[src/rtl/adc_sample_unpacker.sv]
// adc_sample_unpacker: pops 32-bit packed ADC words from a FWFT FIFO and streams
// their three 10-bit samples (low field first) with the word's overrange/trigger flags.
module adc_sample_unpacker #(
    parameter int CNT_W = 32
) (
    input  logic             adc_sampleclk,
    input  logic             ddr_usrreset,
    input  logic             start_i,
    input  logic [CNT_W-1:0] num_words_i,
    input  logic [31:0]      word_data_i,
    input  logic             word_empty_i,
    output logic             word_rd_en_o,
    output logic [9:0]       sample_o,
    output logic             sample_or_o,
    output logic             sample_trig_o,
    output logic             sample_valid_o,
    input  logic             sample_ready_i,
    output logic             busy_o,
    output logic             done_o,
    output logic [CNT_W-1:0] words_done_o
);
    typedef enum logic [1:0] {IDLE, LOAD, EMIT, DONE} state_t;
    state_t           state_q, state_d;
    logic [1:0]       phase_q, phase_d;
    logic [31:0]      hold_q, hold_d;
    logic [CNT_W-1:0] total_q, total_d, words_q, words_d;
    // Sequencing: start/abort, word loads, sample phase stepping and word counting
    always_comb begin
        state_d      = state_q;
        phase_d      = phase_q;
        hold_d       = hold_q;
        total_d      = total_q;
        words_d      = words_q;
        word_rd_en_o = 1'b0;
        case (state_q)
            IDLE: if (start_i) begin
                words_d = '0;
                total_d = num_words_i;
                state_d = (num_words_i == '0) ? DONE : LOAD;
            end
            LOAD: if (!start_i) begin
                state_d = IDLE;
                hold_d  = '0;
            end else if (!word_empty_i) begin
                word_rd_en_o = 1'b1;
                hold_d       = word_data_i;
                phase_d      = 2'd0;
                state_d      = EMIT;
            end
            EMIT: if (!start_i) begin
                state_d = IDLE;
                hold_d  = '0;
                phase_d = 2'd0;
            end else if (sample_ready_i) begin
                if (phase_q != 2'd2) begin
                    phase_d = phase_q + 2'd1;
                end else begin
                    words_d = words_q + CNT_W'(1);
                    phase_d = 2'd0;
                    if (words_d == total_q) begin
                        state_d = DONE;
                    end else if (!word_empty_i) begin
                        word_rd_en_o = 1'b1;
                        hold_d       = word_data_i;
                    end else begin
                        state_d = LOAD;
                    end
                end
            end
            default: if (!start_i) state_d = IDLE;
        endcase
    end
    // State, phase, holding word and counters
    always_ff @(posedge adc_sampleclk or posedge ddr_usrreset) begin
        if (ddr_usrreset) begin
            state_q <= IDLE;
            phase_q <= 2'd0;
            hold_q  <= '0;
            total_q <= '0;
            words_q <= '0;
        end else begin
            state_q <= state_d;
            phase_q <= phase_d;
            hold_q  <= hold_d;
            total_q <= total_d;
            words_q <= words_d;
        end
    end
    // Output decode; sample and flags are forced to zero whenever not valid
    always_comb begin
        sample_valid_o = state_q == EMIT;
        sample_o       = !sample_valid_o ? 10'd0 :
                         (phase_q == 2'd0) ? hold_q[9:0] :
                         (phase_q == 2'd1) ? hold_q[19:10] : hold_q[29:20];
        sample_or_o    = sample_valid_o && hold_q[31];
        sample_trig_o  = sample_valid_o && hold_q[30];
        busy_o         = state_q == LOAD || state_q == EMIT;
        done_o         = state_q == DONE;
        words_done_o   = words_q;
    end
endmodule

[config.mk]
export PLATFORM = asap7
export DESIGN_NAME = adc_sample_unpacker
export DESIGN_NICKNAME = d
export VERILOG_FILES = /design/src/rtl/adc_sample_unpacker.sv
export SDC_FILE = /design/constraint.sdc
export NUM_CORES = 1
export LEC_CHECK = 0
export ABC_AREA = 1
export ABC_CLOCK_PERIOD_IN_PS = 1100
export BUFFER_PORTS_ARGS = -buffer_cell BUFx4_ASAP7_75t_R
export CAP_MARGIN = 40
export CORE_ASPECT_RATIO = 0.7
export CORE_MARGIN = 2.5
export CORE_UTILIZATION = 55
export CORNER = WC
export CTS_BUF_LIST = BUFx4_ASAP7_75t_R
export DETAILED_ROUTE_END_ITERATION = 8
export PLACE_DENSITY = 0.78
export SLEW_MARGIN = 40
export SYNTH_ARGS = -nofsm -noshare
export SYNTH_HDL_FRONTEND = slang
export SYNTH_SLANG_ARGS = --single-unit
[constraint.sdc]
# times in ps, capacitances in fF
create_clock -name adc_sampleclk -period 1100 [get_ports adc_sampleclk]
set_clock_uncertainty 5 [all_clocks]
set_input_delay 220 -clock adc_sampleclk [delete_from_list [all_inputs] [get_ports adc_sampleclk]]
set_output_delay 220 -clock adc_sampleclk [all_outputs]
set_load 10 [all_outputs]
Yosys cells after proc, flatten, opt, wreduce, memory -nomap -nowiden
Cells that the tools add are included.
{"block": "word_totals", "reg_bits": 100, "in_bits": 69, "out_inout_bits": 48}
{"block": "classes", "n_addsub": 2, "n_eq_ne": 18, "mux": 39, "n_reduce_logical": 13}
{"cell": "32-bit 2-to-1 mux", "n": 10}
{"cell": "32-bit case mux with 2 select lines", "n": 2}
{"cell": "32-bit by 1-bit adder with 32-bit output, second input constant", "n": 1}
{"cell": "32-bit equality test", "n": 1}
{"cell": "32-bit zero test", "n": 1}
{"cell": "10-bit 2-to-1 mux", "n": 3}
{"cell": "2-bit 2-to-1 mux", "n": 15}
{"cell": "2-bit != test, second input constant", "n": 6}
{"cell": "3-bit != test, second input constant", "n": 3}
{"cell": "4-bit AND reduction", "n": 2}
{"cell": "1-bit 2-to-1 mux", "n": 6}
{"cell": "2-bit case mux with 3 select lines", "n": 1}
{"cell": "6-bit AND reduction", "n": 1}
{"cell": "5-bit AND reduction", "n": 1}
{"cell": "2-bit by 1-bit equality test with 1-bit output, second input constant", "n": 2}
{"cell": "2-bit equality test, second input constant", "n": 2}
{"cell": "2-bit zero test", "n": 2}
{"cell": "4-bit by 1-bit != test with 1-bit output, second input constant", "n": 1}
{"cell": "4-bit by 3-bit != test with 1-bit output, second input constant", "n": 1}
{"cell": "2-bit case mux with 2 select lines", "n": 1}
{"cell": "2-bit nonzero test", "n": 2}
{"cell": "3-bit by 2-bit != test with 1-bit output, second input constant", "n": 1}
{"cell": "2-bit by 1-bit adder with 2-bit output, second input constant", "n": 1}
{"cell": "1-bit logical AND", "n": 2}
{"cell": "4 further kinds", "n": 4}

Depth between registers and ports, before layout
Gate-level depths: netlist of run 1.
{"block": "depth", "depth_word": 7, "ltp_mapped": 17, "depth_no_buf": 15}

Worst setup path after synthesis of run 1
No wires, ideal clock.
{"block": "synth_path", "kind": "register to output", "startpoint": "register words_q[2], in the netlist words_done_o[2]", "endpoint": "output port word_rd_en_o", "arrival_ps": 708.6, "slack_ps": 166.4, "stages_incl_launch_ff": 16, "cell_sequence": "DFFASRHQNx1 -> INVx1 -> NAND2x2 -> NOR2x2 -> NAND2x1 -> NOR2x1 -> INVx1 -> NAND3x1 -> NAND2x1 -> NOR2x1 -> NAND2x1 -> NOR2x1 -> NAND2x2 -> NOR2x1 -> OA21x2 -> NOR2x1"}
{"block": "synth_between", "elab_chain_cells": 7}
{"element": "from (decl)", "line": "26", "source": "logic [CNT_W-1:0] total_q, total_d, words_q, words_d;"}
{"element": "from (signal assigned)", "line": "86", "source": "words_q <= words_d;"}
{"element": "32-bit by 1-bit adder with 32-bit output", "line": "58", "source": "words_d = words_q + CNT_W'(1);"}
{"element": "32-bit equality test", "line": "60", "source": "if (words_d == total_q) begin"}
{"element": "1-bit 2-to-1 mux", "line": "60"}
{"element": "1-bit 2-to-1 mux", "line": "55", "source": "if (phase_q != 2'd2) begin"}
{"element": "1-bit 2-to-1 mux", "line": "54", "source": "end else if (sample_ready_i) begin"}
{"element": "1-bit 2-to-1 mux", "line": "50", "source": "EMIT: if (!start_i) begin"}
{"element": "1-bit case mux with 2 select lines", "line": "35", "source": "case (state_q)"}
{"element": "to (decl)", "line": "12", "source": "output logic word_rd_en_o,"}
Every way passes these cells.

Worst setup path after layout of run 1
{"block": "layout_path", "startpoint": "register words_q[0], in the netlist words_done_o[0]", "endpoint": "output port word_rd_en_o"}
The elaborated chain is that of the path after synthesis.

==> results.md, run 1 <==
- Initial core utilization: 57.0%
- Final std cells w/o fill: 1,224
- Setup-failing EPs final: 0
- GRT M4 Usage: 3.80%
- Die H: 17.5 um
- Most frequent cell after synthesis: INVx1
- FFs w/ async S/R, synth: 100%
- Worst path max stage delay: 140 ps
- Fin nets: 1,198
- DRC Markers: 0
- Post-route setup slack: 35.6 ps
- Core Util, Final: 64.8%
- M2 Resource Use GR: 22.6%
- Post-cts sizing count: 0
- Final Hold Viols: 0
- Leak: 1460 nW
- Status: finished, final reports clean
- R2r setup slk: 229 ps
- Critical path launch point type: flop
- Place WS: 130 ps
- Maximum vdd drop: 1180 uV
- FF-to-FF End: hold_q[24]$_DFFE_PP0P_
- Final instance area: 140 um^2
- Vias: 8,995
- Max Fclk: 0.939 GHz
- Clock Sinks: 100
- Share of cells above drive strength 1: 26.7%
- Worst hold start: hold_q[21]$_DFFE_PP0P_
- Worst Setup End Kind: output port
- Final period util: 96.8%
- Crit path arrival time: 839 ps
- Slew Viols, Final: 0
- Synthesized cell area: 123 um^2
- Cts bufs inserted: 9
- Least-Margin Pin Slew: 184 ps
- Part of the Yosys area used for sequential elements: 30.7%
- Synth top area share: 30.7%
- Routed len/inst: 2.37 um
- Post-DP HPWL: 2.35 mm
- M3 Resource Use GR: 13.9%
- Top cells by count, synth: INVx1 (131), NOR2x1 (125), DFFASRHQNx1 (100), NAND2x1 (80), OAI21x1 (78)
- Largest buffer count on any clock path: 2
- Number of max-cap violations: 0
- Min Clock Period, post-route: 1064 ps
- Leading area contributor after synthesis: DFFASRHQNx1
- Setup TNS Final: 0 ps
- CP Max Fanout: 7
- Cells after DPL: 1,194
- Area Growth Syn to Fin: 13.6%
- Ant. Diodes: 0
- Crit Path Category: flop to output port
- Post-Synthesis Cells: 955
- Top FF cell, synth: DFFASRHQNx1
- Wire length of the first global-routing pass: 4.36 mm
- DRT iter0 DRCs: 223
- Power Total: 0.386 mW
- Number of global-route vias before repair: 7,752
- Drt first pass iters: 4
- Power density cells: 2750 mW/mm^2
- Largest net degree at the start of global routing: 65
- Worst Path Required: 875 ps
- Remaining Overflow, GRT: 0
- Critical register-to-register path startpoint: words_done_o[0]$_DFFE_PP0P_
- Buffers on Ports: 116
- Cts hold-fix bufs: 0
- Clk Latency, worst-skew pair: 105 ps
- Placed Area: 136 um^2
- DRT Wirelength: 2.90 mm
- Routed vias/inst: 7.35
- Core footprint: 217 um^2
- Top post-synthesis cells by area: DFFASRHQNx1 (31%), NOR2x1 (8.9%), NAND3x1 (7.4%), OAI21x1 (7.4%), NAND2x1 (5.7%)
- Antenna viol nets, final: 0
- Register bit total from synthesis: 100
- Htree depth: 3
- CP max-delay cell: DFFASRHQNx1
- GR peak layer: M2
- Slew margin rel.: 42.7%
- Worst path cell trace: NOR2x2 > NAND2x2 > NOR2x2 > NAND2x2 > INVx5 > NAND2x2 > OAI21x1 > AOI21x1 > NOR2x1 > NAND2x1 > NOR2x1 > NAND2x2 > NOR2x1 > OA21x2 > NOR2x1 > BUFx4
- CTS root buf: BUFx4
- Die W: 22.9 um
- Placer Congestion: 0.590
- Synthesized area per cell: 0.129 um^2
- Area of the die: 402 um^2
- Syn. warnings: 1
- Rows: 45
- Number of distinct library cells after synthesis: 38
- Global Route Usage Sum: 8.60%
- R2r worst-path depth: 14
- Ports: 117
- Filler instances: 1,214
- Clk pin slew, worst setup/hold paths: 53 ps
- HP Class: flop to flop
- End of the worst hold path: hold_q[21]$_DFFE_PP0P_
- CTS tree: built
- WHS Path Cells: 3
- Hold Slack: 91.5 ps
## power by group
part	switching, mW	internal [mW]
combinational	0.120	0.0850
sequential	0.0274	0.101
clock	0.0338	0.0169
## sequential cells by signal, indices dropped and copies added (netlist names)
| name | flops |
|---|---|
| hold_q | 32 |
| state_q | 2 |
| words_done_o | 32 |
| total_q | 32 |
| phase_q | 2 |
## area by class of cell
class / instances / area [um^2] / share of cell area [%]
Clock inverter: 6 / 1.37 / 0.978
Inverter: 134 / 6.04 / 4.31
Clock buffer: 10 / 1.02 / 0.728
Multi-Input combinational cell: 645 / 72.8 / 51.9
Timing Repair Buffer: 139 / 14.1 / 10.0
Sequential cell: 100 / 37.9 / 27.0
Tap cell: 90 / 2.62 / 1.87
Tie cell: 100 / 4.37 / 3.12
## cell families after synthesis
family / count (synthesis) / share of synthesized area, %
AOI/OAI and AO/OA: 210 / 18.7
xor gates and xnor gates: 18 / 2.36
buffers and inverters: 209 / 10.3
DFF: 100 / 30.7
other: 1 / 0.0354
and+or+nand+nor: 417 / 37.9
## critical path: cells and delay by family (launching register included)
family          cells  cell delay, ps
simple gates       11             404
flops               1             140
compound gates      3             105
buf+inv             2              77
## worst max path at each step
| stage | from | end |
|---|---|---|
| 2_1_floorplan | words_done_o[2]$_DFFE_PP0P_ | word_rd_en_o |
| 3_3_place_gp | words_done_o[0]$_DFFE_PP0P_ | word_rd_en_o |
| 3_5_place_dp | words_done_o[0]$_DFFE_PP0P_ | word_rd_en_o |
| 4_1_cts | words_done_o[0]$_DFFE_PP0P_ | word_rd_en_o |
| 5_1_grt | words_done_o[0]$_DFFE_PP0P_ | word_rd_en_o |
| 6_report | words_done_o[0]$_DFFE_PP0P_ | word_rd_en_o |
## routing by layer
metal	wire (um)	up-vias
M1	-	3290
M2	1150	4815
M3	1150	792
M4	508	94
M5	93	4
M6	1	0
M7	0	-
## placed cells by master (no fill, tap or decap), types with 10 or more instances in the layout
cell type,instances
AO32x1,31
NOR3x1,12
DFFASRHQNx1,100
BUFx2,14
NAND2x2,43
TIEHIx1,100
AND2x2,60
NAND3x1,57
NOR2x1,125
BUFx4,126
XOR2x2,13
NAND2x1,80
AOI21x1,32
AO21x1,54
INVx1,129
AO22x1,10
OAI21x1,78
AND3x1,10
## repair_timing
item,4_1_cts,5_1_grt
endpoints found under the hold margin,0,0
setup buffers,0,12
endpoints found under the setup margin,0,1
Power figures use the tool's default switching activity.
==> run 2, diff against run 1 <==
Settings changed: CTS_BUF_LIST BUFx4_ASAP7_75t_R to BUFx16f_ASAP7_75t_R.
==> results.md, run 2 (synthesis gave the netlist of run 1 again) <==
- CP max-delay cell: DFFASRHQNx1
- Part of the power in combinational logic: 48.8% (-4.6 points)
- Core footprint: 217 um^2 (unchanged)
- Worst path max stage delay: 137 ps (-3 ps)
- Leak: 1480 nW (+1.7%)
- Final instance area: 141 um^2 (+0.73%)
- Area of the die: 402 um^2 (unchanged)
- Number of global-route vias before repair: 7,779 (+0.35%)
- Critical path launch point type: flop
- Setup-failing EPs final: 0 (unchanged)
- Setup TNS Final: 0 ps (unchanged)
- Ant. Diodes: 0 (unchanged)
- Part of the power in registers: 30.8% (-2.7 points)
- Switching share of power: 43.9% (-3.0 points)
- Initial core utilization: 57.0% (unchanged)
- Die W: 22.9 um (unchanged)
- DRT iter0 DRCs: 188 (-16%)
- Largest buffer count on any clock path: 2 (unchanged)
- Most frequent cells in the layout: INVx1 (130), NOR2x1 (125), BUFx4 (116), DFFASRHQNx1 (100), TIEHIx1 (100)
- Min Clock Period, post-route: 1049 ps (-15.0 ps)
- Post-route setup slack: 50.6 ps (+15.0 ps)
- Least-Margin Pin Slew: 186 ps (+2.52 ps)
- RSZ-0062 raised after global routing: no
- Clk Latency, worst-skew pair: 71 ps (-33 ps)
- Routed vias/inst: 7.33 (-0.32%)
- Routed len/inst: 2.39 um (+0.82%)
- Post-CTS setup buffers: 0 (unchanged)
- Cts bufs inserted: 9 (unchanged)
- P_sw: 0.185 mW (+2.5%)
- WL M4: 495 um (-2.6%)
- R2r setup slk: 207 ps (-22 ps)
- Share of cells above drive strength 1: 25.8% (-0.87 points)
- DR WL M3: 1.15 mm (+0.26%)
- Maximum vdd drop: 1490 uV (+26%)
- Htree depth: 3 (unchanged)
- Number of max-cap violations: 0 (unchanged)
- Buffers on Ports: 116 (unchanged)
- Fin nets: 1,186 (-1.0%)
- Rows: 45 (unchanged)
- Drt first pass iters: 3 (-1)
- Internal power: 0.235 mW (+16%)
- Slew margin rel.: 41.9% (-0.79 points)
- Clk pin slew, worst setup/hold paths: 19 ps (-34 ps)
- CTS root buf: BUFx16f
- Max Fclk: 0.953 GHz (+1.4%)
- Wire length on M2: 1.16 mm (+0.70%)
- Core Util, Final: 65.2% (+0.47 points)
- Clock power share: 20.5% (+7.3 points)
- CP Max Fanout: 8 (+1)
- DRT Wirelength: 2.89 mm (-0.17%)
- Ports: 117 (unchanged)
- Antenna viol nets, final: 0 (unchanged)
- Power density cells: 2990 mW/mm^2 (+8.7%)
- Area Growth Syn to Fin: 14.4%
- Cts hold-fix bufs: 0 (unchanged)
- Commonest non-fill, non-tap cell in the layout: INVx1
- Status: finished, final reports clean
- Crit Path Category: flop to output port
- Post-cts sizing count: 0 (unchanged)
- Place WS: 130 ps (unchanged)
- HP Class: flop to flop
- Post-DP HPWL: 2.35 mm (unchanged)
- DRC Markers: 0 (unchanged)
- Vias: 8,878 (-1.3%)
- Crit path arrival time: 824 ps (-15 ps)
- Remaining Overflow, GRT: 0 (unchanged)
- Final Hold Viols: 0 (unchanged)
- Die H: 17.5 um (unchanged)
- Slew Viols, Final: 0 (unchanged)
- Worst Setup End Kind: output port
- CTS tree: built
- Placer Congestion: 0.590 (unchanged)
- Worst Path Required: 875 ps (about the same)
- Largest net degree at the start of global routing: 65 (unchanged)
- Global Route Usage Sum: 8.65% (+0.042 points)
- Clock Sinks: 100 (unchanged)
- Worst path cell trace: NOR2x2 > NAND2x2 > NOR2x2 > NAND2x2 > INVx5 > NAND2x2 > OAI21x1 > AOI21x1 > NOR2x1 > NAND2x1 > NOR2x1 > NAND2x2 > NOR2x1 > OA21x2 > NOR2x1 > BUFx4
- Final period util: 95.4% (-1.4 points)
- Wire length of the first global-routing pass: 4.38 mm (+0.44%)
- Placed Area: 136 um^2 (unchanged)
[run 2: area by class of cell]
class / count / area (um^2)
Multi-Input combinational cell: 645 / 72.8
Clock inverter: 7 / 1.41
Sequential cell: 100 / 37.9
Tap cell: 90 / 2.62
Fill cell: 1204 / 75.3
Inverter: 134 / 6.04
Clock buffer: 9 / 2.89
Timing Repair Buffer: 127 / 13.2
Tie cell: 100 / 4.37
[run 2: path summary, 6_finish.rpt]
check | from | end | cells after the start
hold reg to reg | hold_q[21]$_DFFE_PP0P_ | hold_q[21]$_DFFE_PP0P_ | 3
setup / recovery | words_done_o[0]$_DFFE_PP0P_ | word_rd_en_o | 16
max in group asynchronous | ddr_usrreset | total_q[12]$_DFFE_PP0P_ | 3
hold / removal | hold_q[21]$_DFFE_PP0P_ | hold_q[21]$_DFFE_PP0P_ | 3
min in group asynchronous | ddr_usrreset | hold_q[16]$_DFFE_PP0P_ | 2
setup reg to reg | words_done_o[0]$_DFFE_PP0P_ | hold_q[24]$_DFFE_PP0P_ | 14
[run 2: per-stage QoR]
stage / hold slack [ps] / total power [mW] / instances
finish: 92.9 / 0.422 / 1212
global route: 96.5 / 0.437 / 1212
CTS: 93.1 / 0.417 / 1210
detailed placement: 92.9 / 0.331 / 1194
global placement: 91.8 / 0.329 / 1194
floorplan: 88.1 / 0.304 / 1054
[run 2: critical path, delay by kind of cell, from the launching register on]
kind,cells,cell delay [ps]
buffers and inverters,2,77
and+or+nand+nor,11,427
DFF,1,137
AOI/OAI and AO/OA,3,106
[run 2: metal layers]
metal / vias to the layer above / part of all wire [%] / global-route usage, %
M6: 0 / 0.035 / 0
M3: 704 / 40 / 14.1
M5: 6 / 3.1 / 1.78
M4: 85 / 17 / 4.26
M7: - / 0 / 0
M2: 4818 / 40 / 22.4
M1: 3265 / - / -
[run 2: power by group through the flow]
stage	sequential, mW	combinational (mW)	clock, mW
2_1_floorplan	0.122	0.182	0
3_3_place_gp	0.130	0.199	0
3_5_place_dp	0.131	0.200	0
4_1_cts	0.130	0.201	0.0866
5_1_grt	0.131	0.216	0.0895
6_report	0.130	0.206	0.0863
==> run 3, diff against run 2 <==
Settings changed: CORE_UTILIZATION 55 to 35, PLACE_DENSITY 0.78 to unset.
==> results.md, run 3 (synthesis gave the netlist of run 1 again) <==
- Status: finished, final reports clean
- Number of max-cap violations: 0 (unchanged)
- Worst Setup End Kind: output port
- Largest net degree at the start of global routing: 65 (unchanged)
- Worst hold start: hold_q[30]$_DFFE_PP0P_
- Placer Congestion: 0.593 (+0.51%)
- Hold Slack: 92.4 ps (-0.508 ps)
- Slew margin rel.: 41.1% (-0.73 points)
- Global Route Usage Sum: 6.61% (-2.0 points)
- Number of global-route vias before repair: 7,844 (+0.84%)
- Post-DP HPWL: 2.61 mm (+11%)
- Wire length on M2: 1.36 mm (+18%)
- CTS tree: built
- Clock Sinks: 100 (unchanged)
- Post-CTS setup buffers: 0 (unchanged)
- DRT iter0 DRCs: 202 (+7.4%)
- Final std cells w/o fill: 1,244 (+2.6%)
- Critical register-to-register path startpoint: words_done_o[0]$_DFFE_PP0P_
- Commonest non-fill, non-tap cell in the layout: INVx1
- CP startpoint: words_done_o[0]$_DFFE_PP0P_
- Antenna viol nets, final: 0 (unchanged)
- Drt first pass iters: 4 (+1)
- Least-Margin Pin Slew: 188 ps (+2.33 ps)
- Area of the die: 568 um^2 (+42%)
- Routed len/inst: 2.54 um (+6.4%)
- Setup-failing EPs final: 0 (unchanged)
- Core footprint: 344 um^2 (+59%)
- Power density cells: 2940 mW/mm^2 (-1.8%)
- Power Total: 0.420 mW (-0.53%)
- Min Clock Period, post-route: 1056 ps (+7.03 ps)
- Remaining Overflow, GRT: 0 (unchanged)
- DR WL M3: 1.17 mm (+2.0%)
- Worst Path Required: 875 ps (about the same)
- Ant. Diodes: 0 (unchanged)
- WL M4: 447 um (-9.7%)
- Wire length of the first global-routing pass: 4.66 mm (+6.2%)
- Clk Latency, worst-skew pair: 71 ps (about the same)
- CTS root buf: BUFx16f
- Maximum vdd drop: 1210 uV (-18%)
- CP Max Fanout: 8 (unchanged)
- Initial core utilization: 35.9% (-21 points)
- Cts bufs inserted: 9 (unchanged)
- Rows: 57 (+27%)
- Htree depth: 3 (unchanged)
- Final period util: 96.0% (+0.64 points)
- Die W: 27.4 um (+20%)
- Slew Viols, Final: 0 (unchanged)
- Post-cts sizing count: 0 (unchanged)
- Crit Path Category: flop to output port
- Setup TNS Final: 0 ps (unchanged)
- Most frequent cells in the layout: INVx1 (129), NOR2x1 (125), BUFx4 (117), DFFASRHQNx1 (100), TIEHIx1 (100)
- Share of cells above drive strength 1: 26.5% (+0.61 points)
- Die H: 20.7 um (+18%)
- Cts hold-fix bufs: 0 (unchanged)
- Vias: 8,794 (-0.95%)
- Largest buffer count on any clock path: 2 (unchanged)
- DRT Wirelength: 3.16 mm (+9.2%)
- Crit path arrival time: 831 ps (+7 ps)
- Cells after DPL: 1,226 (+2.7%)
- R2r setup slk: 248 ps (+41 ps)
- Routed vias/inst: 7.07 (-3.5%)
- Clk pin slew, worst setup/hold paths: 19 ps (about the same)
- HP Class: flop to flop
- DRC Markers: 0 (unchanged)
- Area Growth Syn to Fin: 15.9%
- Ports: 117 (unchanged)
- RSZ-0062 raised after global routing: no
- Buffers on Ports: 116 (unchanged)
- Fin nets: 1,194 (+0.67%)
- Leak: 1520 nW (+2.6%)
- Max Fclk: 0.947 GHz (-0.67%)
- Final Hold Viols: 0 (unchanged)
- Critical path launch point type: flop
==> run 3: changes by cell type in the layout (fill, tap and decap cells not counted), moves of 2 or more <==
| cell | before | now |
|---|---|---|
| BUFx6f | 0 | 3 |
| BUFx12f | 2 | 4 |
| INVx3 | 0 | 2 |
| INVx2 | 2 | 4 |
| INVx4 | 3 | 1 |
==> run 3: metrics by stage <==
step	setup WS, ps	instance area [um^2]	util (%)
floorplan	166	128	-
global placement	135	137	39.8
detailed placement	123	139	40.3
CTS	40.6	143	41.4
global route	2.47	143	41.6
finish	43.6	143	41.6
==> run 3: where the power goes <==
part	switching, mW	total, mW	internal, mW
clock	0.0362	0.0829	0.0466
sequential	0.0268	0.129	0.102
combinational	0.120	0.208	0.0862
total	0.183	0.420	0.235
==> run 3: metal layers <==
layer / vias to the layer above / global-route usage (%) / share of wire [%]
M3: 585 / 10.1 / 37
M5: 2 / 2.32 / 5.3
M1: 3284 / - / -
M4: 106 / 3.74 / 14
M2: 4817 / 16.7 / 43
M6: 0 / 0.125 / 0.19
M7: - / 0 / 0
==> run 3: final timing paths <==
path	endpoint	cells after the start
max	word_rd_en_o	16
max reg2reg	hold_q[21]$_DFFE_PP0P_	15
min reg2reg	hold_q[30]$_DFFE_PP0P_	3
min	hold_q[30]$_DFFE_PP0P_	3
min in group asynchronous	hold_q[16]$_DFFE_PP0P_	2
max in group asynchronous	total_q[4]$_DFFE_PP0P_	5
==> run 3: layout make-up <==
class / instances / area [um^2]
clock inverters: 7 / 1.05
repair buffers: 135 / 14.7
fillers: 1748 / 201
multi-input cells: 645 / 72.8
clock buffers: 9 / 2.89
tie cells: 100 / 4.37
well taps: 114 / 3.32
flip-flops and latches: 100 / 37.9
inverters: 134 / 6.05
==> run 3: critical path, stage by stage (launching register included) <==
cell         delay, ps
DFFASRHQNx1        139
NOR2x2              75
NAND2x2             53
NOR2x2              48
NAND2x1             60
NOR2x1              43
INVx1               45
NAND3x1             25
NAND2x1             23
NOR2x1              22
NAND2x1             24
NOR2x1              31
NAND2x2             29
NOR2x1              29
OA21x2              41
NOR2x1              14
BUFx4               51
